The PDK used here is IHP SG13G2 with a modified .lib file: the timing, capacitance and power values were changed, while the .lef, .gds and wire RC files are unchanged. All results below are for the modified .lib, and differ from what the original PDK gives.

[config.mk]
export PLATFORM = ihp-sg13g2
export DESIGN_NAME = fsm_seq_ctrl
export DESIGN_NICKNAME = d
export VERILOG_FILES = /design/src/rtl/fsm_seq_pkg.sv /design/src/rtl/fsm_dwell_timer.sv /design/src/rtl/fsm_seq_ctrl.sv
export SDC_FILE = /design/constraint.sdc
export NUM_CORES = 1
export LEC_CHECK = 0
export BUFFER_PORTS_ARGS = -buffer_cell sg13g2_buf_2
export CORE_UTILIZATION = 58
export DETAILED_ROUTE_END_ITERATION = 6
export HOLD_SLACK_MARGIN = 0.03
export LIB_FILES = /design/modified/sg13g2_stdcell_typ_1p20V_25C.lib
export PLACE_DENSITY = 0.81
export SETUP_SLACK_MARGIN = 0.15
export SLEW_MARGIN = 20
export SYNTH_ARGS = -nofsm -noshare
export SYNTH_HDL_FRONTEND = slang
export SYNTH_HIERARCHICAL = 1
export SYNTH_SLANG_ARGS = --single-unit
[constraint.sdc]
create_clock -name clk -period 2.6 [get_ports clk]
set_input_delay 0.52 -clock clk [delete_from_list [all_inputs] [get_ports clk]]
set_output_delay 0.52 -clock clk [all_outputs]
set_load 0.005 [all_outputs]
[src/rtl/fsm_seq_pkg.sv]
// rtl/fsm_seq_pkg.sv - shared encodings and defaults for the 4-state sequence controller
//
// Purpose: control-FSM and sequence-state encodings, default dwell values,
//          and the S0->S1->S2->S3->S0 successor function.
// Ports:   none (package).

package fsm_seq_pkg;

    typedef enum logic [1:0] {
        IDLE = 2'd0,
        RUN  = 2'd1,
        HOLD = 2'd2
    } ctrl_e;

    typedef enum logic [1:0] {
        S0 = 2'd0,
        S1 = 2'd1,
        S2 = 2'd2,
        S3 = 2'd3
    } seq_state_e;

    localparam int DEF_DWELL0 = 4;
    localparam int DEF_DWELL1 = 4;
    localparam int DEF_DWELL2 = 4;
    localparam int DEF_DWELL3 = 4;

    function automatic seq_state_e next_state(input seq_state_e s);
        case (s)
            S0:      next_state = S1;
            S1:      next_state = S2;
            S2:      next_state = S3;
            default: next_state = S0;
        endcase
    endfunction

endpackage

[src/rtl/fsm_dwell_timer.sv]
// rtl/fsm_dwell_timer.sv - loadable down-counter that times the dwell of one sequence state
//
// Purpose: counts RUN cycles spent in the current state. A loaded value of 0
//          behaves like 1, because expire fires whenever count <= 1.
// Ports:
//   clk      - rising-edge clock
//   reset    - asynchronous active-low reset (count clears to 0)
//   load     - load load_val this edge (takes priority over en)
//   load_val - dwell value to load
//   en       - count down this edge
//   expire   - en && count <= 1 (combinational; last cycle of the dwell)

module fsm_dwell_timer #(
    parameter int CNT_W = 8
) (
    input  logic             clk,
    input  logic             reset,
    input  logic             load,
    input  logic [CNT_W-1:0] load_val,
    input  logic             en,
    output logic             expire
);

    logic [CNT_W-1:0] count;

    assign expire = en && (count <= CNT_W'(1));

    always_ff @(posedge clk or negedge reset) begin
        if (!reset) begin
            count <= '0;
        end else if (load) begin
            count <= load_val;
        end else if (en && (count != '0)) begin
            count <= count - CNT_W'(1);
        end
    end

endmodule

[src/rtl/fsm_seq_ctrl.sv]
// rtl/fsm_seq_ctrl.sv - start/stop/pause sequencer for the 4-state FSM with programmable dwell
//
// Purpose: steps state_out through S0..S3. Each state is held for its dwell
//          register's value in RUN cycles, where 0 counts as 1. The sequence
//          wraps continuously while in RUN.
//          Optional build macro FSM_SEQ_ONESHOT_EN: a single pass is made,
//          then the controller returns to IDLE after S3.
// Ports:
//   clk        - rising-edge clock
//   reset      - asynchronous active-low reset
//   start      - leave IDLE, or resume from HOLD (when pause is low)
//   stop       - abort to IDLE (highest priority)
//   pause      - level; freezes the sequence while in RUN
//   cfg_we     - dwell register write strobe (honoured in any ctrl state)
//   cfg_sel    - dwell register index 0..3
//   cfg_dwell  - dwell value to write
//   state_out  - current sequence state (registered)
//   busy       - high in RUN and HOLD (registered)
//   wrap_pulse - one-cycle pulse after each S3->S0 transition (registered)
//   cycle_cnt  - completed-cycle counter, wraps 255->0 (registered)

module fsm_seq_ctrl
    import fsm_seq_pkg::*;
#(
    parameter int CNT_W  = 8,
    parameter int DWELL0 = DEF_DWELL0,
    parameter int DWELL1 = DEF_DWELL1,
    parameter int DWELL2 = DEF_DWELL2,
    parameter int DWELL3 = DEF_DWELL3
) (
    input  logic             clk,
    input  logic             reset,
    input  logic             start,
    input  logic             stop,
    input  logic             pause,
    input  logic             cfg_we,
    input  logic [1:0]       cfg_sel,
    input  logic [CNT_W-1:0] cfg_dwell,
    output logic [1:0]       state_out,
    output logic             busy,
    output logic             wrap_pulse,
    output logic [7:0]       cycle_cnt
);

    ctrl_e            ctrl_q, ctrl_d;
    seq_state_e       state_q, state_d;
    logic [CNT_W-1:0] dwell_q [4];
    logic             t_load;
    logic [CNT_W-1:0] t_val;
    logic             t_en;
    logic             t_expire;
    logic             wrap_d;

    // The timer only advances on plain RUN cycles. A stop or pause edge
    // leaves the counter untouched (stop reloads it with 0 below).
    assign t_en = (ctrl_q == RUN) && !stop && !pause;

    fsm_dwell_timer #(
        .CNT_W    (CNT_W)
    ) u_timer (
        .clk      (clk),
        .reset    (reset),
        .load     (t_load),
        .load_val (t_val),
        .en       (t_en),
        .expire   (t_expire)
    );

    always_ff @(posedge clk or negedge reset) begin
        if (!reset) begin
            ctrl_q  <= IDLE;
            state_q <= S0;
        end else begin
            ctrl_q  <= ctrl_d;
            state_q <= state_d;
        end
    end

    // Reloads read dwell_q before this edge's cfg write lands, so a write
    // in the same cycle as a reload of that register uses the old value.
    always_comb begin
        ctrl_d  = ctrl_q;
        state_d = state_q;
        t_load  = 1'b0;
        t_val   = '0;
        wrap_d  = 1'b0;
        case (ctrl_q)
            IDLE: begin
                if (start && !stop) begin
                    ctrl_d  = RUN;
                    state_d = S0;
                    t_load  = 1'b1;
                    t_val   = dwell_q[S0];
                end
            end
            RUN: begin
                if (stop) begin
                    ctrl_d  = IDLE;
                    state_d = S0;
                    t_load  = 1'b1;
                end else if (pause) begin
                    ctrl_d = HOLD;
                end else if (t_expire) begin
                    state_d = next_state(state_q);
                    t_load  = 1'b1;
                    t_val   = dwell_q[state_d];
                    if (state_q == S3) begin
                        wrap_d = 1'b1;
`ifdef FSM_SEQ_ONESHOT_EN
                        ctrl_d = IDLE;
                        t_val  = '0;
`endif
                    end
                end
            end
            HOLD: begin
                if (stop) begin
                    ctrl_d  = IDLE;
                    state_d = S0;
                    t_load  = 1'b1;
                end else if (start && !pause) begin
                    ctrl_d = RUN;
                end
            end
            default: begin
                ctrl_d  = IDLE;
                state_d = S0;
                t_load  = 1'b1;
            end
        endcase
    end

    always_ff @(posedge clk or negedge reset) begin
        if (!reset) begin
            busy       <= 1'b0;
            wrap_pulse <= 1'b0;
            cycle_cnt  <= 8'd0;
        end else begin
            busy       <= (ctrl_d != IDLE);
            wrap_pulse <= wrap_d;
            if (wrap_d) begin
                cycle_cnt <= cycle_cnt + 8'd1;
            end
        end
    end

    always_ff @(posedge clk or negedge reset) begin
        if (!reset) begin
            dwell_q[0] <= CNT_W'(DWELL0);
            dwell_q[1] <= CNT_W'(DWELL1);
            dwell_q[2] <= CNT_W'(DWELL2);
            dwell_q[3] <= CNT_W'(DWELL3);
        end else if (cfg_we) begin
            dwell_q[cfg_sel] <= cfg_dwell;
        end
    end

    assign state_out = state_q;

endmodule
[ihp-sg13g2_excerpts/config.mk]
# From ihp-sg13g2/config.mk (excerpt)
# The design's config.mk overrides what is set with ?=.
export DONT_USE_CELLS += \
sg13g2_lgcp_1 \
sg13g2_sighold \
sg13g2_slgcp_1 \
sg13g2_dfrbp_2
export IO_PLACER_V ?= Metal2
export IO_PLACER_H ?= Metal3
export MIN_ROUTING_LAYER    ?= Metal2
export MAX_ROUTING_LAYER    ?= Metal5
[ihp-sg13g2_excerpts/tech.lef]
# From ihp-sg13g2/lef/sg13g2_tech.lef (excerpt)
LAYER Metal2
  TYPE ROUTING ;
  DIRECTION VERTICAL ;
  PITCH 0.48 ;
  WIDTH 0.20 ;
END Metal2
LAYER Metal3
  TYPE ROUTING ;
  DIRECTION HORIZONTAL ;
  PITCH 0.42 ;
  WIDTH 0.20 ;
END Metal3
LAYER Metal4
  TYPE ROUTING ;
  DIRECTION VERTICAL ;
  PITCH 0.48 ;
  WIDTH 0.20 ;
END Metal4
LAYER Metal5
  TYPE ROUTING ;
  DIRECTION HORIZONTAL ;
  PITCH 0.42 ;
  WIDTH 0.20 ;
END Metal5
# From ihp-sg13g2/lef/sg13g2_stdcell.lef (excerpt)
SITE CoreSite
  CLASS CORE ;
  SIZE 0.48 BY 3.78 ;
END CoreSite
[ihp-sg13g2_excerpts/setRC.tcl]
# From ihp-sg13g2/setRC.tcl (excerpt)
# kohm/um and pF/um, for estimates until the routed wires are extracted.
set_layer_rc -layer Metal2 -resistance 2.53519E-03 -capacitance 1.69121E-04
set_layer_rc -layer Metal3 -resistance 1.54329E-03 -capacitance 1.82832E-04
set_layer_rc -layer Metal4 -resistance 6.31424E-04 -capacitance 1.66454E-04
set_layer_rc -layer Metal5 -resistance 6.84051E-04 -capacitance 8.57431E-05
set_wire_rc -signal -resistance 2.07259E-03 -capacitance 1.73072E-04
set_wire_rc -clock -resistance 2.48603E-03 -capacitance 1.44812E-04
[ihp-sg13g2_excerpts/modified/cells.lib]
/* modified .lib: these are not the original PDK's values */
/* An excerpt, not the whole library; the values are the modified ones that the flow read. It holds,
   for a selection of cell families, the type with the most total area after synthesis of run 1.
   Some cells of the worst setup path after layout of run 1 are included. Some of that path's arcs
   have their delay table, with only the index points near the path's slews and loads. Where several
   tables fit an arc's edges, the slowest sets its delay; tables that set no delay on this path are
   left out. The other tables are samples, cut to their first index points. Everything else is left
   out. */
/* /design/modified/sg13g2_stdcell_typ_1p20V_25C.lib (modified) */
library (sg13g2_stdcell_typ_1p20V_25C) {
  delay_model : table_lookup;
  capacitive_load_unit (1,pf);
  leakage_power_unit : "1pW";
  time_unit : "1ns";
  voltage_unit : "1V";
  nom_voltage : 1.2;
  power_lut_template (POWER_7x7ds1) {
    variable_1 : input_transition_time;
    variable_2 : total_output_net_capacitance;
  }
  lu_table_template (TIMING_DELAY_7x7ds1) {
    variable_1 : input_net_transition;
    variable_2 : total_output_net_capacitance;
  }
  power_lut_template (passive_POWER_7x1ds1) {
    variable_1 : input_transition_time;
  }
  cell (sg13g2_a22oi_1) {
    area : 10.8486;
    cell_leakage_power : 63.8779;
    pin (Y) {
      direction : "output";
      function : "!((A1*A2)+(B1*B2))";
      max_capacitance : 0.3;
      timing () {
        related_pin : "A2";
        timing_sense : negative_unate;
        timing_type : combinational;
        when : "(A1 * B1)";
        cell_fall (TIMING_DELAY_7x7ds1) {
          index_1 ("0.0186, 0.0966, 0.174");
          index_2 ("0.001, 0.0234");
          values ( \
            "0.0541882, 0.160554", \
            "0.0879996, 0.202366", \
            "0.111002, 0.238945" \
          );
        }
      }
      internal_power () {
        related_pin : "B2";
        rise_power (POWER_7x7ds1) {
          index_1 ("0.0186, 0.0966, 0.174");
          index_2 ("0.001, 0.0234");
          values ( \
            "0.00309867, 0.00339127", \
            "0.00278157, 0.0031205", \
            "0.00284432, 0.00309726" \
          );
        }
      }
    }
    pin (A1) {
      direction : "input";
      capacitance : 0.00443816;
      rise_capacitance : 0.00440522;
      fall_capacitance : 0.00447111;
    }
    pin (A2) {
      direction : "input";
      capacitance : 0.00442684;
      rise_capacitance : 0.0045003;
      fall_capacitance : 0.00435339;
    }
    pin (B1) {
      direction : "input";
      capacitance : 0.00434415;
      rise_capacitance : 0.00454032;
      fall_capacitance : 0.004148;
    }
    pin (B2) {
      direction : "input";
      capacitance : 0.00431201;
      rise_capacitance : 0.00440267;
      fall_capacitance : 0.00422136;
    }
  }
  cell (sg13g2_and4_1) {
    area : 14.5152;
    cell_leakage_power : 59.2445;
    pin (X) {
      direction : "output";
      function : "(A*B*C*D)";
      max_capacitance : 0.3;
      timing () {
        related_pin : "C";
        timing_sense : positive_unate;
        timing_type : combinational;
        cell_rise (TIMING_DELAY_7x7ds1) {
          index_1 ("0.0966, 0.174, 0.3294");
          index_2 ("0.001, 0.0234");
          values ( \
            "0.160705, 0.242539", \
            "0.18185, 0.264809", \
            "0.21514, 0.301194" \
          );
        }
      }
    }
    pin (A) {
      direction : "input";
      capacitance : 0.00253565;
      rise_capacitance : 0.00252135;
      fall_capacitance : 0.00254996;
    }
    pin (B) {
      direction : "input";
      capacitance : 0.0026705;
      rise_capacitance : 0.00270738;
      fall_capacitance : 0.0026336;
    }
    pin (C) {
      direction : "input";
      capacitance : 0.00266557;
      rise_capacitance : 0.00271242;
      fall_capacitance : 0.00261873;
    }
    pin (D) {
      direction : "input";
      capacitance : 0.00267409;
      rise_capacitance : 0.00273104;
      fall_capacitance : 0.00261713;
    }
  }
  cell (sg13g2_buf_2) {
    area : 9.072;
    cell_leakage_power : 90.7725;
    pin (X) {
      direction : "output";
      function : "A";
      max_capacitance : 0.6;
      timing () {
        related_pin : "A";
        timing_sense : positive_unate;
        timing_type : combinational;
        cell_rise (TIMING_DELAY_7x7ds1) {
          index_1 ("0.0186, 0.0966");
          index_2 ("0.001, 0.0468");
          values ( \
            "0.0644785, 0.145132", \
            "0.107535, 0.189431" \
          );
        }
      }
    }
    pin (A) {
      direction : "input";
      capacitance : 0.00243591;
      rise_capacitance : 0.00247659;
      fall_capacitance : 0.00239523;
    }
  }
  cell (sg13g2_dfrbpq_1) {
    area : 48.9888;
    cell_leakage_power : 296.099;
    pin (Q) {
      direction : "output";
      function : "IQ";
      max_capacitance : 0.3;
      timing () {
        related_pin : "CLK";
        timing_sense : non_unate;
        timing_type : rising_edge;
        cell_fall (TIMING_DELAY_7x7ds1) {
          index_1 ("0.0186, 0.0966");
          index_2 ("0.0234, 0.039");
          values ( \
            "0.223756, 0.260792", \
            "0.264133, 0.301315" \
          );
        }
      }
    }
    pin (CLK) {
      direction : "input";
      capacitance : 0.00301895;
      rise_capacitance : 0.00323659;
      fall_capacitance : 0.00276504;
      internal_power () {
        rise_power (passive_POWER_7x1ds1) {
          index_1 ("0.0186, 0.0966, 0.174");
          values ( \
            "0.017233, 0.0166304, 0.0166716" \
          );
        }
      }
    }
    pin (D) {
      direction : "input";
      capacitance : 0.00154739;
      rise_capacitance : 0.00153639;
      fall_capacitance : 0.00155839;
    }
    pin (RESET_B) {
      direction : "input";
      capacitance : 0.00554446;
      rise_capacitance : 0.00555528;
      fall_capacitance : 0.00553543;
    }
    ff (IQ,IQN) {
      clear : "RESET_B'";
      clocked_on : "CLK";
      next_state : "D";
    }
  }
  cell (sg13g2_inv_1) {
    area : 5.4432;
    cell_leakage_power : 24.5712;
    pin (Y) {
      direction : "output";
      function : "!(A)";
      max_capacitance : 0.3;
      timing () {
        related_pin : "A";
        timing_sense : negative_unate;
        timing_type : combinational;
        cell_rise (TIMING_DELAY_7x7ds1) {
          index_1 ("0.0186, 0.0966, 0.174");
          index_2 ("0.001, 0.0234, 0.039");
          values ( \
            "0.020976, 0.0865948, 0.1307", \
            "0.0406301, 0.129927, 0.175789", \
            "0.0504485, 0.164251, 0.215462" \
          );
        }
      }
    }
    pin (A) {
      direction : "input";
      capacitance : 0.00289612;
      rise_capacitance : 0.00294839;
      fall_capacitance : 0.00284387;
    }
  }
  cell (sg13g2_mux2_1) {
    area : 18.144;
    cell_leakage_power : 145.34;
    pin (X) {
      direction : "output";
      function : "(!S*A0)+(S*A1)";
      max_capacitance : 0.3;
      timing () {
        related_pin : "A0";
        timing_sense : positive_unate;
        timing_type : combinational;
        cell_rise (TIMING_DELAY_7x7ds1) {
          index_1 ("0.0186, 0.0966");
          index_2 ("0.001, 0.0234");
          values ( \
            "0.0793178, 0.150218", \
            "0.114972, 0.186207" \
          );
        }
      }
      internal_power () {
        related_pin : "S";
        rise_power (POWER_7x7ds1) {
          index_1 ("0.0186, 0.0966");
          index_2 ("0.001, 0.0234, 0.039");
          values ( \
            "0.0134336, 0.0139969, 0.0140376", \
            "0.0132984, 0.0138332, 0.0139196" \
          );
        }
      }
    }
    pin (A0) {
      direction : "input";
      capacitance : 0.00336447;
      rise_capacitance : 0.00341584;
      fall_capacitance : 0.00331308;
    }
    pin (A1) {
      direction : "input";
      capacitance : 0.00349038;
      rise_capacitance : 0.00354155;
      fall_capacitance : 0.00343921;
    }
    pin (S) {
      direction : "input";
      capacitance : 0.00611088;
      rise_capacitance : 0.00616687;
      fall_capacitance : 0.00605488;
    }
  }
  cell (sg13g2_nand3_1) {
    area : 9.072;
    cell_leakage_power : 48.8235;
    pin (Y) {
      direction : "output";
      function : "!(A*B*C)";
      max_capacitance : 0.3;
      timing () {
        related_pin : "A";
        timing_sense : negative_unate;
        timing_type : combinational;
        cell_fall (TIMING_DELAY_7x7ds1) {
          index_1 ("0.0186, 0.0966, 0.174");
          index_2 ("0.001, 0.0234");
          values ( \
            "0.0483226, 0.198267", \
            "0.0763627, 0.238789", \
            "0.0941965, 0.277562" \
          );
        }
      }
    }
    pin (A) {
      direction : "input";
      capacitance : 0.00348452;
      rise_capacitance : 0.00352805;
      fall_capacitance : 0.003441;
    }
    pin (B) {
      direction : "input";
      capacitance : 0.00364148;
      rise_capacitance : 0.00376904;
      fall_capacitance : 0.00351392;
    }
    pin (C) {
      direction : "input";
      capacitance : 0.0036048;
      rise_capacitance : 0.0037513;
      fall_capacitance : 0.00345829;
    }
  }
  cell (sg13g2_nor2_1) {
    area : 7.2576;
    cell_leakage_power : 55.5587;
    pin (Y) {
      direction : "output";
      function : "!(A+B)";
      max_capacitance : 0.3;
    }
    pin (A) {
      direction : "input";
      capacitance : 0.0040441;
      rise_capacitance : 0.0040062;
      fall_capacitance : 0.00408201;
    }
    pin (B) {
      direction : "input";
      capacitance : 0.00388235;
      rise_capacitance : 0.00398038;
      fall_capacitance : 0.0037843;
    }
  }
  cell (sg13g2_nor4_2) {
    area : 21.7728;
    pin (Y) {
      direction : "output";
      function : "!(A+B+C+D)";
      max_capacitance : 0.6;
      timing () {
        related_pin : "A";
        timing_sense : negative_unate;
        timing_type : combinational;
        cell_rise (TIMING_DELAY_7x7ds1) {
          index_1 ("0.0186, 0.0966");
          index_2 ("0.001, 0.0468");
          values ( \
            "0.177926, 0.617782", \
            "0.218656, 0.659392" \
          );
        }
      }
    }
    pin (A) {
      direction : "input";
      capacitance : 0.00765931;
      rise_capacitance : 0.00757083;
      fall_capacitance : 0.00774778;
    }
    pin (B) {
      direction : "input";
      capacitance : 0.00760382;
      rise_capacitance : 0.00758075;
      fall_capacitance : 0.00762689;
    }
    pin (C) {
      direction : "input";
      capacitance : 0.00754384;
      rise_capacitance : 0.0075812;
      fall_capacitance : 0.00750648;
    }
    pin (D) {
      direction : "input";
      capacitance : 0.00736018;
      rise_capacitance : 0.00760584;
      fall_capacitance : 0.00711452;
    }
  }
  cell (sg13g2_o21ai_1) {
    area : 9.072;
    cell_leakage_power : 46.8568;
    pin (Y) {
      direction : "output";
      function : "!((A1+A2)*B1)";
      max_capacitance : 0.3;
      timing () {
        related_pin : "B1";
        timing_sense : negative_unate;
        timing_type : combinational;
        when : "(!A1 * A2)";
        cell_rise (TIMING_DELAY_7x7ds1) {
          index_1 ("0.0186, 0.0966");
          index_2 ("0.001, 0.0234, 0.039");
          values ( \
            "0.0269976, 0.106979, 0.160836", \
            "0.0514918, 0.151674, 0.206701" \
          );
        }
      }
    }
    pin (A1) {
      direction : "input";
      capacitance : 0.00367499;
      rise_capacitance : 0.00377596;
      fall_capacitance : 0.00357402;
    }
    pin (A2) {
      direction : "input";
      capacitance : 0.00364125;
      rise_capacitance : 0.00384502;
      fall_capacitance : 0.00343749;
    }
    pin (B1) {
      direction : "input";
      capacitance : 0.0034985;
      rise_capacitance : 0.00359659;
      fall_capacitance : 0.00340041;
    }
  }
  cell (sg13g2_or2_1) {
    area : 9.072;
    cell_leakage_power : 56.2985;
    pin (X) {
      direction : "output";
      function : "(A+B)";
      max_capacitance : 0.3;
      timing () {
        related_pin : "A";
        timing_sense : positive_unate;
        timing_type : combinational;
        cell_rise (TIMING_DELAY_7x7ds1) {
          index_1 ("0.0186, 0.0966, 0.174");
          index_2 ("0.001, 0.0234");
          values ( \
            "0.071022, 0.15415", \
            "0.117848, 0.201635", \
            "0.148046, 0.232929" \
          );
        }
      }
    }
    pin (A) {
      direction : "input";
      capacitance : 0.00274031;
      rise_capacitance : 0.00272982;
      fall_capacitance : 0.00275079;
    }
    pin (B) {
      direction : "input";
      capacitance : 0.0025498;
      rise_capacitance : 0.00260735;
      fall_capacitance : 0.00249225;
    }
  }
  cell (sg13g2_xnor2_1) {
    area : 14.5152;
    cell_leakage_power : 85.6975;
    pin (Y) {
      direction : "output";
      function : "!(A^B)";
      max_capacitance : 0.3;
      timing () {
        related_pin : "A";
        timing_sense : non_unate;
        timing_type : combinational;
        cell_rise (TIMING_DELAY_7x7ds1) {
          index_1 ("0.0186, 0.0966, 0.174");
          index_2 ("0.001, 0.0234");
          values ( \
            "0.0511323, 0.17523", \
            "0.0770215, 0.205468", \
            "0.0931044, 0.231585" \
          );
        }
      }
    }
    pin (A) {
      direction : "input";
      capacitance : 0.00579044;
      rise_capacitance : 0.00582463;
      fall_capacitance : 0.00575626;
    }
    pin (B) {
      direction : "input";
      capacitance : 0.00524096;
      rise_capacitance : 0.0052629;
      fall_capacitance : 0.00521902;
    }
  }
}
# results with the modified .lib
==> Word level (Yosys, flattened, before mapping) <==
Cells that the tools add are included.
{ "word_totals": {"ram_bits": 0, "latch_bits": 0, "rom_bits": 0, "ff_bits": 54, "memories": 0, "wordCells": 83} }
{ "classes": {"order_cmp": 4, "eq_ne": 9, "reduce_logical": 15, "bitwise_logic": 2, "addsub": 2, "muxes": 41, "n_div": 0, "shifts": 0, "n_mul": 0} }
{ "op_table": {"columns": ["cell", "n"], "rows": [
  ["8-bit two-way mux", 9],
  ["32-bit bitwise mux", 1],
  ["2-bit two-way mux", 14],
  ["2-bit one-hot mux with 3 select lines", 3],
  ["8-bit binary-select mux with 2-bit select", 1],
  ["8-bit demux with 2-bit select", 1],
  ["8-bit one-hot mux with 2 select lines", 1],
  ["1-bit two-way mux", 10],
  ["8-bit by 1-bit adder with 8-bit output, second input constant", 1],
  ["8-bit by 1-bit less-or-equal comparator with 1-bit output, second input constant", 1],
  ["8-bit nonzero test", 1],
  ["8-bit by 1-bit subtractor with 8-bit output, second input constant", 1],
  ["1-bit logical AND", 7],
  ["2-bit equality test, second input constant", 3],
  ["3-bit >= comparator, second input constant", 2],
  ["3-bit inequality test, second input constant", 2],
  ["2-bit inverter with 3-bit output", 2],
  ["2-bit by 1-bit equality test with 1-bit output, second input constant", 2],
  ["2-bit zero test", 2],
  ["2-bit inequality test, second input constant", 2],
  ["4-bit AND reduction", 1],
  ["2-bit nonzero test", 2],
  ["3-bit by 1-bit < comparator with 1-bit output, second input constant", 1],
  ["1-bit one-hot mux with 3 select lines", 1],
  ["1-bit zero test", 2]
]} }

==> Depth between registers and ports, before layout <==
Gate-level depths: netlist of run 1.
{ "logic_depth": {"ltp_word": 17, "depth_mapped": 11, "mapped_depth_nobuf": 9} }

==> Hierarchy <==
The synthesis of run 1 kept the hierarchy.
{ "by_module_without_submodules": {"columns": ["module", "cells_each", "instances", "area_each_um2"], "rows": [
  ["fsm_seq_ctrl", 179, 1, 3878.9],
  ["fsm_dwell_timer", 56, 1, 887.1]
]} }

==> Worst setup path before layout of run 1 <==
Ideal clock, no wire load.
{ "synth_timing": {"path_kind": "in2reg", "startpoint": "input port stop", "endpoint": "register u_timer.count[3]", "n_path_buf": 2, "required_time_ns": 2.469, "setup_time_ns": 0.131, "t_arrival_ns": 1.913, "stages": 9, "path_slack_ns": 0.557, "path_cell_list": "nor2_2 -> and2_1 -> buf_2 -> and4_1 -> nor2b_1 -> o21ai_1 -> nand3_1 -> buf_1 -> mux2_1"} }
{ "synth_via": {"elab_chain_cells": 9} }
{ "synth_rtl": {"columns": ["item", "line_no", "source"], "rows": [
  ["start: declaration", "fsm_seq_ctrl.sv:34", "input logic stop,"],
  ["1-bit zero test *", "fsm_seq_ctrl.sv:56", "assign t_en = (ctrl_q == RUN) && !stop && !pause;"],
  ["1-bit logical AND * (2 in a row)", "fsm_seq_ctrl.sv:56", null],
  ["net t_en", "fsm_seq_ctrl.sv:50", "logic t_en;"],
  ["1-bit logical AND *", "fsm_dwell_timer.sv:26", "assign expire = en && (count <= CNT_W'(1));"],
  ["net t_expire", "fsm_seq_ctrl.sv:51", "logic t_expire;"],
  ["1-bit two-way mux *", "fsm_seq_ctrl.sv:103", "end else if (t_expire) begin"],
  ["1-bit two-way mux *", "fsm_seq_ctrl.sv:101", "end else if (pause) begin"],
  ["1-bit two-way mux *", "fsm_seq_ctrl.sv:97", "if (stop) begin"],
  ["1-bit one-hot mux with 3 select lines *", "fsm_seq_ctrl.sv:87", "case (ctrl_q)"],
  ["net t_load", "fsm_seq_ctrl.sv:48", "logic t_load;"],
  ["8-bit two-way mux / 2-bit nonzero test (equally long branches)", null, null],
  ["end signal: assignment", "fsm_dwell_timer.sv:32", "count <= load_val;"],
  ["end signal: assignment", "fsm_dwell_timer.sv:34", "count <= count - CNT_W'(1);"],
  ["end: declaration", "fsm_dwell_timer.sv:24", "logic [CNT_W-1:0] count;"]
]} }
Mark *: on every way through the listed nets, which the timed path passes. The rest lies on a longest branch.
A chain may end at the register's enable or synchronous reset.

==> Final worst setup path of run 1 <==
{ "layout_timing": {"startpoint": "register u_timer.count[4]", "endpoint": "register u_timer.count[1]"} }
{ "layout_via": {"elab_chain_cells": 7} }
{ "layout_rtl": {"columns": ["item", "line_no", "source"], "rows": [
  ["8-bit by 1-bit less-or-equal comparator with 1-bit output", "fsm_dwell_timer.sv:26", null],
  ["1-bit logical AND", "fsm_dwell_timer.sv:26", null],
  ["net t_expire", "fsm_seq_ctrl.sv:51", null],
  ["8-bit two-way mux", "fsm_seq_ctrl.sv:103", null],
  ["8-bit two-way mux", "fsm_seq_ctrl.sv:101", null],
  ["8-bit two-way mux", "fsm_seq_ctrl.sv:97", null],
  ["8-bit one-hot mux with 2 select lines", "fsm_seq_ctrl.sv:87", null],
  ["net t_val[1]", "fsm_seq_ctrl.sv:49", "logic [CNT_W-1:0] t_val;"],
  ["8-bit two-way mux", "fsm_dwell_timer.sv:31", "end else if (load) begin"]
]} }
The timed path passes the listed nets, and every way through them passes these cells.

==> The excerpt's cells in the synthesized netlist of run 1 <==
{ "synth_cells_by_type": {"columns": ["lib_cell", "n", "total_area_um2"], "rows": [
  ["dfrbpq_1", 54, 2645.4],
  ["mux2_1", 44, 798.3],
  ["a22oi_1", 11, 119.3],
  ["nor2_1", 15, 108.9],
  ["nand3_1", 10, 90.7],
  ["xnor2_1", 6, 87.1],
  ["o21ai_1", 9, 81.6],
  ["buf_2", 7, 63.5],
  ["inv_1", 11, 59.9],
  ["and4_1", 2, 29.0],
  ["nor4_2", 1, 21.8],
  ["or2_1", 1, 9.1],
  ["other types (14)", 64, 651.4],
  ["all cells", 235, 4766.0]
]} }

==> Slew, load and delay along the final worst setup path of run 1 <==
Extracted parasitics: loads include the wires, and delays are computed at the effective capacitance, not at the whole load.
{ "layout_launch": {"path_kind": "reg2reg", "launch_clk_at_ns": 0.2746} }
{ "layout_arcs": {"columns": ["lib_cell", "arc", "edge_in_out", "wire_delay_in_ns", "input_transition_ns", "output_load_pF", "arc_delay_ns"], "rows": [
  ["dfrbpq_1", "CLK->Q", "rise->fall", 0.0000, 0.0574, 0.0262, 0.2505],
  ["nor4_2", "A->Y", "fall->rise", 0.0002, 0.0922, 0.0173, 0.3729],
  ["and4_1", "C->X", "rise->rise", 0.0003, 0.3212, 0.0132, 0.2601],
  ["nand3_1", "A->Y", "rise->fall", 0.0002, 0.0784, 0.0204, 0.2083],
  ["o21ai_1", "A2->Y", "fall->rise", 0.0002, 0.2224, 0.0475, 0.4893],
  ["a21o_1", "A2->X", "rise->rise", 0.0010, 0.5058, 0.0067, 0.2560],
  ["a22oi_1", "A2->Y", "rise->fall", 0.0001, 0.0562, 0.0041, 0.0857],
  ["o21ai_1", "B1->Y", "fall->rise", 0.0000, 0.0870, 0.0033, 0.0586]
]} }
{ "layout_path_end": {"t_arrival_ns": 2.2579, "required_time_ns": 2.7427, "path_slack_ns": 0.4848} }

# results with the modified .lib
==> results of run 1 <==
## worst reg2reg max path, stage delays in order, from the launching register on
cell	delay, ps
dfrbpq_1	250
nor4_2	370
and4_1	260
nand3_1	210
o21ai_1	490
a21o_1	260
a22oi_1	90
o21ai_1	60
## layer usage
layer	part of all wire [%]	track usage, %
Metal2	55	18.2
Metal3	44	9.98
Metal4	1.8	0
Metal5	0	0
## sequential cells by signal (all words and copies together) (netlist names)
| name | cells |
|---|---|
| cycle_cnt | 8 |
| busy | 1 |
| wrap_pulse | 1 |
| state_out | 2 |
| u_timer/count | 8 |
| dwell_q | 32 |
| ctrl_q | 2 |
## kinds of logic (layout without fill, tap and decap cells)
family | count (synthesis) | count (layout) | synth area share (%)
AO/OA/AOI/OAI | 34 | 34 | 7.49
XOR/XNOR | 8 | 8 | 2.44
buffers and inverters | 21 | 68 | 3.39
flip-flops | 54 | 54 | 55.5
multiplexers | 44 | 44 | 16.8
AND/OR/NAND/NOR | 74 | 74 | 14.4
## placed cells by master (no fill, tap or decap), types with 4 or more instances in the layout
| cell | netlist | final |
|---|---|---|
| dfrbpq_1 | 54 | 54 |
| mux2_1 | 44 | 44 |
| buf_2 | 7 | 27 |
| buf_1 | 2 | 19 |
| nor2_1 | 15 | 15 |
| inv_1 | 11 | 13 |
| nand2_1 | 12 | 12 |
| a22oi_1 | 11 | 11 |
| nand3_1 | 10 | 10 |
| o21ai_1 | 9 | 9 |
| buf_4 | 0 | 9 |
| a21o_1 | 8 | 8 |
| nand2b_1 | 7 | 7 |
| nand4_1 | 7 | 7 |
| nor2b_1 | 6 | 6 |
| a21oi_1 | 6 | 6 |
| xnor2_1 | 6 | 6 |
| nor2_2 | 4 | 4 |
## worst max path at each step
stage,start,slack (ps),to,depth (start not counted)
after global placement,stop,380,u_timer/count[1],9
after global routing,u_timer/count[4],260,u_timer/count[1],7
after CTS,u_timer/count[4],470,u_timer/count[1],7
final,u_timer/count[4],480,u_timer/count[1],7
after floorplan,stop,560,u_timer/count[3],9
after detailed placement,stop,230,u_timer/count[1],9
## stage by stage
stage / instance area [um2] / util [%] / total power (W) / std cells / hold slack [ps]
finish: 5190 / 66.1 / 0.00262 / 282 / 309
global route: 5190 / 66.1 / 0.00270 / 282 / 326
CTS: 5190 / 66.1 / 0.00263 / 282 / 312
detailed placement: 5050 / 64.3 / 0.00235 / 271 / 291
global placement: 5050 / 64.3 / 0.00234 / 271 / 281
floorplan: 4770 / - / 0.00226 / 235 / 281
## layout make-up
type | instances | area share (%)
multi-input cells | 160 | 37.8
inverters | 11 | 1.15
flip-flops and latches | 54 | 51.0
repair buffers | 46 | 7.38
clock buffers | 9 | 2.52
clock inverters | 2 | 0.210
## power by group
group | switching, W | internal [W]
sequential | 0.0000577 | 0.00197
clock | 0.000176 | 0.000124
combinational | 0.000131 | 0.000163
total | 0.000365 | 0.00226
==> results.md, run 1 <==
- Status: finished, final reports clean
- Total Routing Usage GR: 6.79%
- Ant diodes: 0
- DR iter-0 viols: 88
- DR vias: 1,813
- Core area: 7850 um2
- Largest area contributor in the netlist: dfrbpq_1
- DP Wirelength: 5650 um
- Clk Latency, worst-skew pair: 280 ps
- Post-synthesis cell area: 4770 um2
- Primary FF master, synth: dfrbpq_1
- Setup-failing EPs final: 0
- Row count: 23
- PwrDens: 505 nW/um2
- WL final: 7240 um
- CTS Buffer Depth: 2
- Syn Inst Count: 235
- R2r setup slk: 480 ps
- # port buffers: 27
- Global-route wire length before repair: 11,800 um
- Hold Path Stages: 1
- CP most frequent cell: o21ai_1
- P_leak: 142 nW
- Largest net degree at the start of global routing: 9
- Synth cell types: 26
- DRC viols: 0
- Slowest stage delay, CP: 490 ps
- CTS clock-pin slew for the worst setup and hold paths: 60 ps
- Final Max Tran Viols: 0
- Max-fanout violation count: 0
- Filler cell count in the final layout: 375
- FF+latch area: 2650 um2
- CP Data Required Time: 2740 ps
- R2R depth: 7
- Critical Path, Cell by Cell: nor4_2 > and4_1 > nand3_1 > o21ai_1 > a21o_1 > a22oi_1 > o21ai_1
- CP endpoint kind: register
- Fin crit share: 81.4%
- Share of cells above drive strength 1: 15.2%
- Metal4 routed WL: 127 um
- Slowest CP cell: o21ai_1
- Io pins: 28
- Root Driver: buf_4
- Max_cap viols: 0
- Cell family with most CP delay: compound AO/OA/AOI/OAI gates
- Final min period: 2120 ps
- Sequential area share after synthesis: 55.5%
- Synth-to-layout area growth: 8.87%
- Crit path DAT: 2260 ps
- Final setup margin: 485 ps
- Hold path endpoint: cycle_cnt[7]
- Hold wc startpoint: cycle_cnt[7]
- RSZ-0062 raised after global routing: no
- Hold Fails Final Rpt: 0
- Die Footprint: 15,800 um2
- Top cells by count, synth: dfrbpq_1, mux2_1, nor2_1
- Slew margin rel.: 79.8%
- Worst r2r src: u_timer/count[4]
- Top-area cell type share of the netlist area: 55.5%
- Die Width: 126 um
- Routed wl Metal3: 3160 um
- Taps Inserted: 0
- Final Wtd Congestion: 0.513
- Crit path launch type: register
- Clk sinks: 54
- Buf/Inv on CP: 0
- Total CTS buffers: 9
- CTS tree: built
- #FFs+latches synth: 54
- Routed Antenna Nets: 0
- Detailed-route vias per instance: 6.43
- Final Skew: 6.77 ps
- Iteration count of the initial detailed-routing pass: 4
- Tightest Pin Transition: 506 ps
- Syn_nets: 251
- Wire length on Metal2: 3950 um
- Hold buffer count at CTS: 0
- Synthesized area per cell: 20.3 um2
- H-tree depth: 3
- Total congestion overflow: 0
- Maximum vdd ir drop: 0.00337 V
- Pre-CTS setup slack: 232 ps
- Cts repair resizes: 0
- Average routed wire per standard cell: 25.7 um
- Top-count cell post-synth: dfrbpq_1
- HP Class: register to register
- Crit Path Category: register to register
- Multi-input gate area in the final layout: 1960 um2
- Setup TNS: 0 ps
- Vias in the first global route: 1,903
- Total setup buffers inserted after CTS: 0
- Die height: 126 um
- Largest fanout on the critical path: 8
- Worst R2R End: u_timer/count[1]
- Synth area leaders: dfrbpq_1, mux2_1, a22oi_1
- Antenna violations before repair: 0
- Initial Util: 60.8%
- Fmax achieved: 473 MHz
- Synth Warn #: 4
- Layout Nets: 298
Note: power is estimated with default switching activity, not from simulation.
==> run 2: changes to the inputs <==
Settings changed: CORE_UTILIZATION 58 to 52, PLACE_DENSITY 0.81 to 0.77.
Clock period 2.6 ns to 1.89 ns, I/O delays scaled along.
# results with the modified .lib
==> run 2 against run 1 <==
Clock skew fell by 1.1 ps. Final cell count rose by 7.4%. Global-route usage fell by 0.68 points. Sequential cell count did not move. Non-clock buffer count rose by 21. Via count rose by 3.9%. Setup slack got worse by 290 ps. Register-to-register slack got worse by 290 ps. Wire length rose by 3.1%. Die area rose by 8.3%. Sequential share of layout area fell by 1.9 points. Combinational power rose by 49%. Critical path type unchanged. Critical endpoint unchanged.
==> results.md, run 2 (synthesized netlist as in run 1, its figures left out) <==
- Status: finished, final reports clean
- Synth-to-layout area growth: 13.5%
- Taps Inserted: 0 (unchanged)
- DRC viols: 0 (unchanged)
- DP Wirelength: 5720 um (+1.2%)
- DR iter-0 viols: 109 (+24%)
- Final non-filler cell total: 303 (+7.4%)
- Hold Fails Final Rpt: 0 (unchanged)
- Finished Core Util: 62.7% (-3.4 points)
- Vias in the first global route: 1,938 (+1.8%)
- Worst R2R End: u_timer/count[1]
- Filler cell count in the final layout: 432 (+15%)
- CP endpoint kind: register
- Final Max Tran Viols: 0 (unchanged)
- Fin crit share: 89.9% (+8.6 points)
- Initial Util: 55.3% (-5.5 points)
- Clk sinks: 54 (unchanged)
- H-tree depth: 3 (unchanged)
- R2r setup slk: 190 ps (-290 ps)
- RSZ-0062 raised after global routing: yes
- Ant diodes: 0 (unchanged)
- Layout Cell Area excl Fill: 5410 um2 (+4.2%)
- WL final: 7460 um (+3.1%)
- Final Wtd Congestion: 0.484 (-5.7%)
- Tightest Pin Transition: 457 ps (-48.9 ps)
- P_leak: 170 nW (+19%)
- Die Width: 131 um (+4.0%)
- Row count: 24 (+4.3%)
- Largest fanout on the critical path: 8 (unchanged)
- Top flop regs: dwell_q: 32 flops, cycle_cnt: 8 flops, u_timer/count: 8 flops
- Crit path launch type: register
- Iteration count of the initial detailed-routing pass: 4 (unchanged)
- Crit path DAT: 1830 ps (-430 ps)
- Slew margin rel.: 81.8% (+1.9 points)
- Total CTS buffers: 9 (unchanged)
- Final Skew: 5.69 ps (-1.08 ps)
- Worst r2r src: ctrl_q[0]
- Final min period: 1700 ps (-416 ps)
- Detailed-route vias per instance: 6.22 (-3.3%)
- DR vias: 1,884 (+3.9%)
- Max FFs per register: 32 (unchanged)
- Largest net degree at the start of global routing: 9 (unchanged)
- Commonest cells after routing, fill and taps aside: dfrbpq_1, mux2_1, buf_2, buf_1
- Crit Path Category: register to register
- Routed Antenna Nets: 0 (unchanged)
- Hold buffer count at CTS: 0 (unchanged)
- HP Class: input pin to register
- R2R depth: 9 (+2)
- Biggest register: dwell_q
- Total congestion overflow: 0 (unchanged)
- Placed instance count: 279 (+3.0%)
- Core area: 8620 um2 (+9.9%)
- Maximum vdd ir drop: 0.00430 V (+27%)
- Commonest non-fill, non-tap cell in the layout: dfrbpq_1
- PwrDens: 673 nW/um2 (+33%)
- Max_cap viols: 0 (unchanged)
- Io pins: 28 (unchanged)
- Root Driver: buf_4
- Share of cells above drive strength 1: 21.1% (+5.9 points)
- CTS clock-pin slew for the worst setup and hold paths: 60 ps (about the same)
- Setup-failing EPs final: 0 (unchanged)
- Global-route wire length before repair: 12,000 um (+2.1%)
- Final Hold Slack: 299 ps (-10.3 ps)
- Hold Path Stages: 2 (+1)
- Fmax achieved: 588 MHz (+24%)
- Die Footprint: 17,100 um2 (+8.3%)
- Total Routing Usage GR: 6.12% (-0.68 points)
- CP Data Required Time: 2020 ps (-720 ps)
- # port buffers: 27 (unchanged)
- Layout Nets: 319 (+7.0%)
- CTS Buffer Depth: 2 (unchanged)
- Placed Area: 5120 um2 (+1.5%)
- Die height: 131 um (+4.0%)
- Clk Latency, worst-skew pair: 270 ps (about the same)
- Critical path endpoint: u_timer/count[1]
- Setup TNS: 0 ps (unchanged)
- Antenna violations before repair: 0 (unchanged)
- Average routed wire per standard cell: 24.6 um (-4.0%)
- CTS tree: built
- Critical path startpoint: ctrl_q[0]
- Max-fanout violation count: 0 (unchanged)
[run 2: changes by cell type in the layout (fill, tap and decap cells not counted), sizes merged]
cell / before / now
buf: 55 / 76
[run 2: worst min-delay path by stage]
stage | from | endpoint | slack (ps)
after floorplan | cycle_cnt[7] | cycle_cnt[7] | 280
after CTS | cfg_dwell[2] | dwell_q[2] | 290
after global routing | cfg_dwell[2] | dwell_q[2] | 290
after global placement | cycle_cnt[7] | cycle_cnt[7] | 280
after detailed placement | cycle_cnt[7] | cycle_cnt[7] | 290
final | cfg_dwell[2] | dwell_q[2] | 300
[run 2: timing repair]
item	4_1_cts	5_1_grt
endpoints found under the hold margin	0	0
pin swaps	1	9
setup buffers	2	11
cloned	0	0
endpoints found under the setup margin	6	11
resized for setup	0	15
[run 2: per-stage QoR]
| step | total power, W | setup WS [ps] |
|---|---|---|
| 6_report | 0.00364 | 191 |
| 5_1_grt | 0.00374 | 65.7 |
| 4_1_cts | 0.00363 | 158 |
| 3_5_place_dp | 0.00324 | 73.7 |
| 3_3_place_gp | 0.00322 | 104 |
| 2_1_floorplan | 0.00312 | 155 |
[run 2: report_power, final]
group | switching [W] | internal, W
clock | 0.000242 | 0.000171
combinational | 0.000197 | 0.000241
sequential | 0.0000761 | 0.00271
total | 0.000516 | 0.00312
[run 2: cell type report]
class	instances	area (um2)	area share, %
Multi-Input combinational cell	160	1980	36.5
Inverter	11	63.5	1.17
Clock inverter	2	10.9	0.201
Sequential cell	54	2650	49.1
Clock buffer	9	131	2.42
Timing Repair Buffer	67	573	10.6
[run 2: critical path, cell delays in order (launching register included)]
cell and delay, ps:
dfrbpq_2 260, nor2b_2 210, and2_1 110, and4_1 190
nor2b_1 220, o21ai_1 110, nand3_1 140, buf_1 160
a22oi_1 100, o21ai_1 50
[run 2: per-layer routing]
| layer | routed length, um | part of all wire, % | global-route usage [%] | up-vias |
|---|---|---|---|---|
| Metal3 | 3270 | 44 | 9.62 | 29 |
| Metal5 | 0 | 0 | 0 | - |
| Metal2 | 4040 | 54 | 15.5 | 851 |
| Metal1 | - | - | - | 1004 |
| Metal4 | 156 | 2.1 | 0.0818 | 0 |
==> run 3: changes to the inputs <==
==> constraint.sdc (replaced) <==
create_clock -name clk -period 1.89 [get_ports clk]
set_input_delay 0.0945 -clock clk [delete_from_list [all_inputs] [get_ports clk]]
set_output_delay 0.0945 -clock clk [all_outputs]
set_load 0.005 [all_outputs]
# results with the modified .lib
==> run 3 against run 2 <==
Non-clock buffer count shrank 7. Sequential power is essentially flat. First-iteration DRC count shrank 39%. Critical endpoint is now u_timer/count[2]. Largest cell class unchanged.
==> results.md, run 3 (synthesized netlist as in run 1, its figures left out) <==
- # port buffers: 27 (unchanged)
- Final Max Tran Viols: 0 (unchanged)
- Core area: 8620 um2 (unchanged)
- Fmax achieved: 608 MHz (+3.3%)
- Max_cap viols: 0 (unchanged)
- Biggest register: dwell_q
- Detailed-route vias per instance: 6.23 (+0.25%)
- H-tree depth: 3 (unchanged)
- Int Pwr: 0.00313 W (about the same)
- Hold Fails Final Rpt: 0 (unchanged)
- Final setup margin: 245 ps (+54.7 ps)
- Commonest non-fill, non-tap cell in the layout: dfrbpq_1
- Critical Path, Cell by Cell: nor4_2 > and4_1 > nor2b_2 > o21ai_1 > nand3_1 > buf_8 > nor2_2 > a22oi_1
- Final min period: 1640 ps (-54.7 ps)
- Taps Inserted: 0 (unchanged)
- WL final: 7490 um (+0.36%)
- Commonest cells after routing, fill and taps aside: dfrbpq_1, mux2_1, buf_2, buf_1, inv_1
- Slowest stage delay, CP: 290 ps (+30 ps)
- Io pins: 28 (unchanged)
- PwrDens: 675 nW/um2 (+0.33%)
- Sw power: 0.000522 W (+1.1%)
- Combinational cell fraction of total power: 12.2% (+0.2 points)
- Die Footprint: 17,100 um2 (unchanged)
- DP Wirelength: 5660 um (-1.1%)
- Die height: 131 um (unchanged)
- P_leak: 173 nW (+1.7%)
- DR iter-0 viols: 67 (-39%)
- Global-route wire length before repair: 12,100 um (+0.90%)
- CTS clock-pin slew for the worst setup and hold paths: 60 ps (about the same)
- Tightest Pin Transition: 496 ps (+39.2 ps)
- HP Class: input pin to register
- Slew margin rel.: 80.2% (-1.6 points)
- Finished Core Util: 62.7% (-0.063 points)
- DR vias: 1,845 (-2.1%)
- Maximum vdd ir drop: 0.00438 V (+2.0%)
- Die Width: 131 um (unchanged)
- CP Data Required Time: 2030 ps (about the same)
- Final Wtd Congestion: 0.490 (+1.3%)
- Reg power frac: 76.4% (-0.2 points)
- Pre-CTS setup slack: 122 ps (+48.4 ps)
- Total congestion overflow: 0 (unchanged)
- Average routed wire per standard cell: 25.3 um (+2.7%)
- Layout Nets: 312 (-2.2%)
- Synth-to-layout area growth: 13.4%
- Iteration count of the initial detailed-routing pass: 4 (unchanged)
- Crit path DAT: 1780 ps (-50 ps)
- Setup TNS: 0 ps (unchanged)
- Total Routing Usage GR: 6.22% (+0.10 points)
- Share of cells above drive strength 1: 20.6% (-0.51 points)
- Slowest CP cell: nor4_2
- DRC viols: 0 (unchanged)
- Antenna violations before repair: 0 (unchanged)
- Root Driver: buf_4
- Largest net degree at the start of global routing: 9 (unchanged)
- Clk sinks: 54 (unchanged)
- CTS Buffer Depth: 2 (unchanged)
- Placed Area: 5090 um2 (-0.57%)
- Layout Cell Area excl Fill: 5400 um2 (-0.10%)
- Switching share of power: 14.3% (+0.13 points)
- RSZ-0062 raised after global routing: yes
- Clock power share: 11.4% (about the same)
- CP endpoint kind: register
- Fin crit share: 87.0% (-2.9 points)
- Top flop regs: dwell_q: 32 flops, cycle_cnt: 8 flops, u_timer/count: 8 flops
- Crit path launch type: register
- Routed Antenna Nets: 0 (unchanged)
- CTS tree: built
- Status: finished, final reports clean
- Vias in the first global route: 1,971 (+1.7%)
- Setup-failing EPs final: 0 (unchanged)
- Max FFs per register: 32 (unchanged)
- Row count: 24 (unchanged)
- Final Skew: 6.26 ps (+0.564 ps)
- Largest fanout on the critical path: 8 (unchanged)
- Crit Path Category: register to register
- Ant diodes: 0 (unchanged)
- Max-fanout violation count: 0 (unchanged)
- Clk Latency, worst-skew pair: 270 ps (about the same)
- Initial Util: 55.3% (unchanged)
- Total CTS buffers: 9 (unchanged)
[run 3: cell types whose count changed in the layout (fill, tap and decap cells not counted), sizes merged]
cell and delta:
dlygate4sd3 +2, buf -9
[run 3: routing by layer]
layer	global-route usage (%)	routed length, um	up-vias
Metal5	0	0	-
Metal4	0	74	0
Metal3	9.77	3260	15
Metal2	15.9	4150	843
Metal1	-	-	987
[run 3: worst paths after layout]
| kind | cells after the start | to | slack (ps) | start |
|---|---|---|---|---|
| max in group asynchronous | 3 | cycle_cnt[7] | 1170 | reset |
| max reg2reg | 8 | u_timer/count[2] | 250 | u_timer/count[4] |
| min reg2reg | 1 | cycle_cnt[7] | 300 | cycle_cnt[7] |
| min in group asynchronous | 1 | dwell_q[8] | 90 | reset |
| min | 2 | dwell_q[4] | 60 | cfg_dwell[4] |
| max | 8 | u_timer/count[2] | 250 | u_timer/count[4] |
[run 3: cell type report]
| cell class | instances | area (um2) |
|---|---|---|
| repair buffers | 60 | 566 |
| clock inverters | 2 | 10.9 |
| inverters | 11 | 59.9 |
| flip-flops and latches | 54 | 2650 |
| clock buffers | 9 | 131 |
| multi-input cells | 160 | 1980 |
| fillers | 423 | 3220 |
[run 3: metrics by stage]
step	std cells	power [W]	hold slack [ps]
6_report	296	0.00365	57.2
5_1_grt	296	0.00374	31.5
4_1_cts	291	0.00364	50.6
3_5_place_dp	275	0.00325	287
3_3_place_gp	275	0.00323	277
2_1_floorplan	235	0.00312	162
[run 3: what timing repair did]
action                                  in CTS  in global routing
pin swaps                                    2                  9
cloned                                       0                  0
setup buffers                                3                  5
endpoints found under the hold margin        3                  0
endpoints found under the setup margin       7                 11
resized for setup                            1                 18
hold buffers                                 2                  0
[run 3: worst max-delay path, delay by kind of cell, from the launching register on]
family                 cells  cell delay [ps]
AOI/OAI and AO/OA          2              210
DFF                        1              230
and+or+nand+nor            5              910
buffers and inverters      1              150
[run 3: power by group through the flow]
stage	clock network (W)	registers, W	logic (W)
floorplan	0	0.00280	0.000314
global placement	0	0.00282	0.000409
detailed placement	0	0.00282	0.000423
CTS	0.000422	0.00279	0.000431
global route	0.000458	0.00280	0.000484
finish	0.000416	0.00279	0.000445
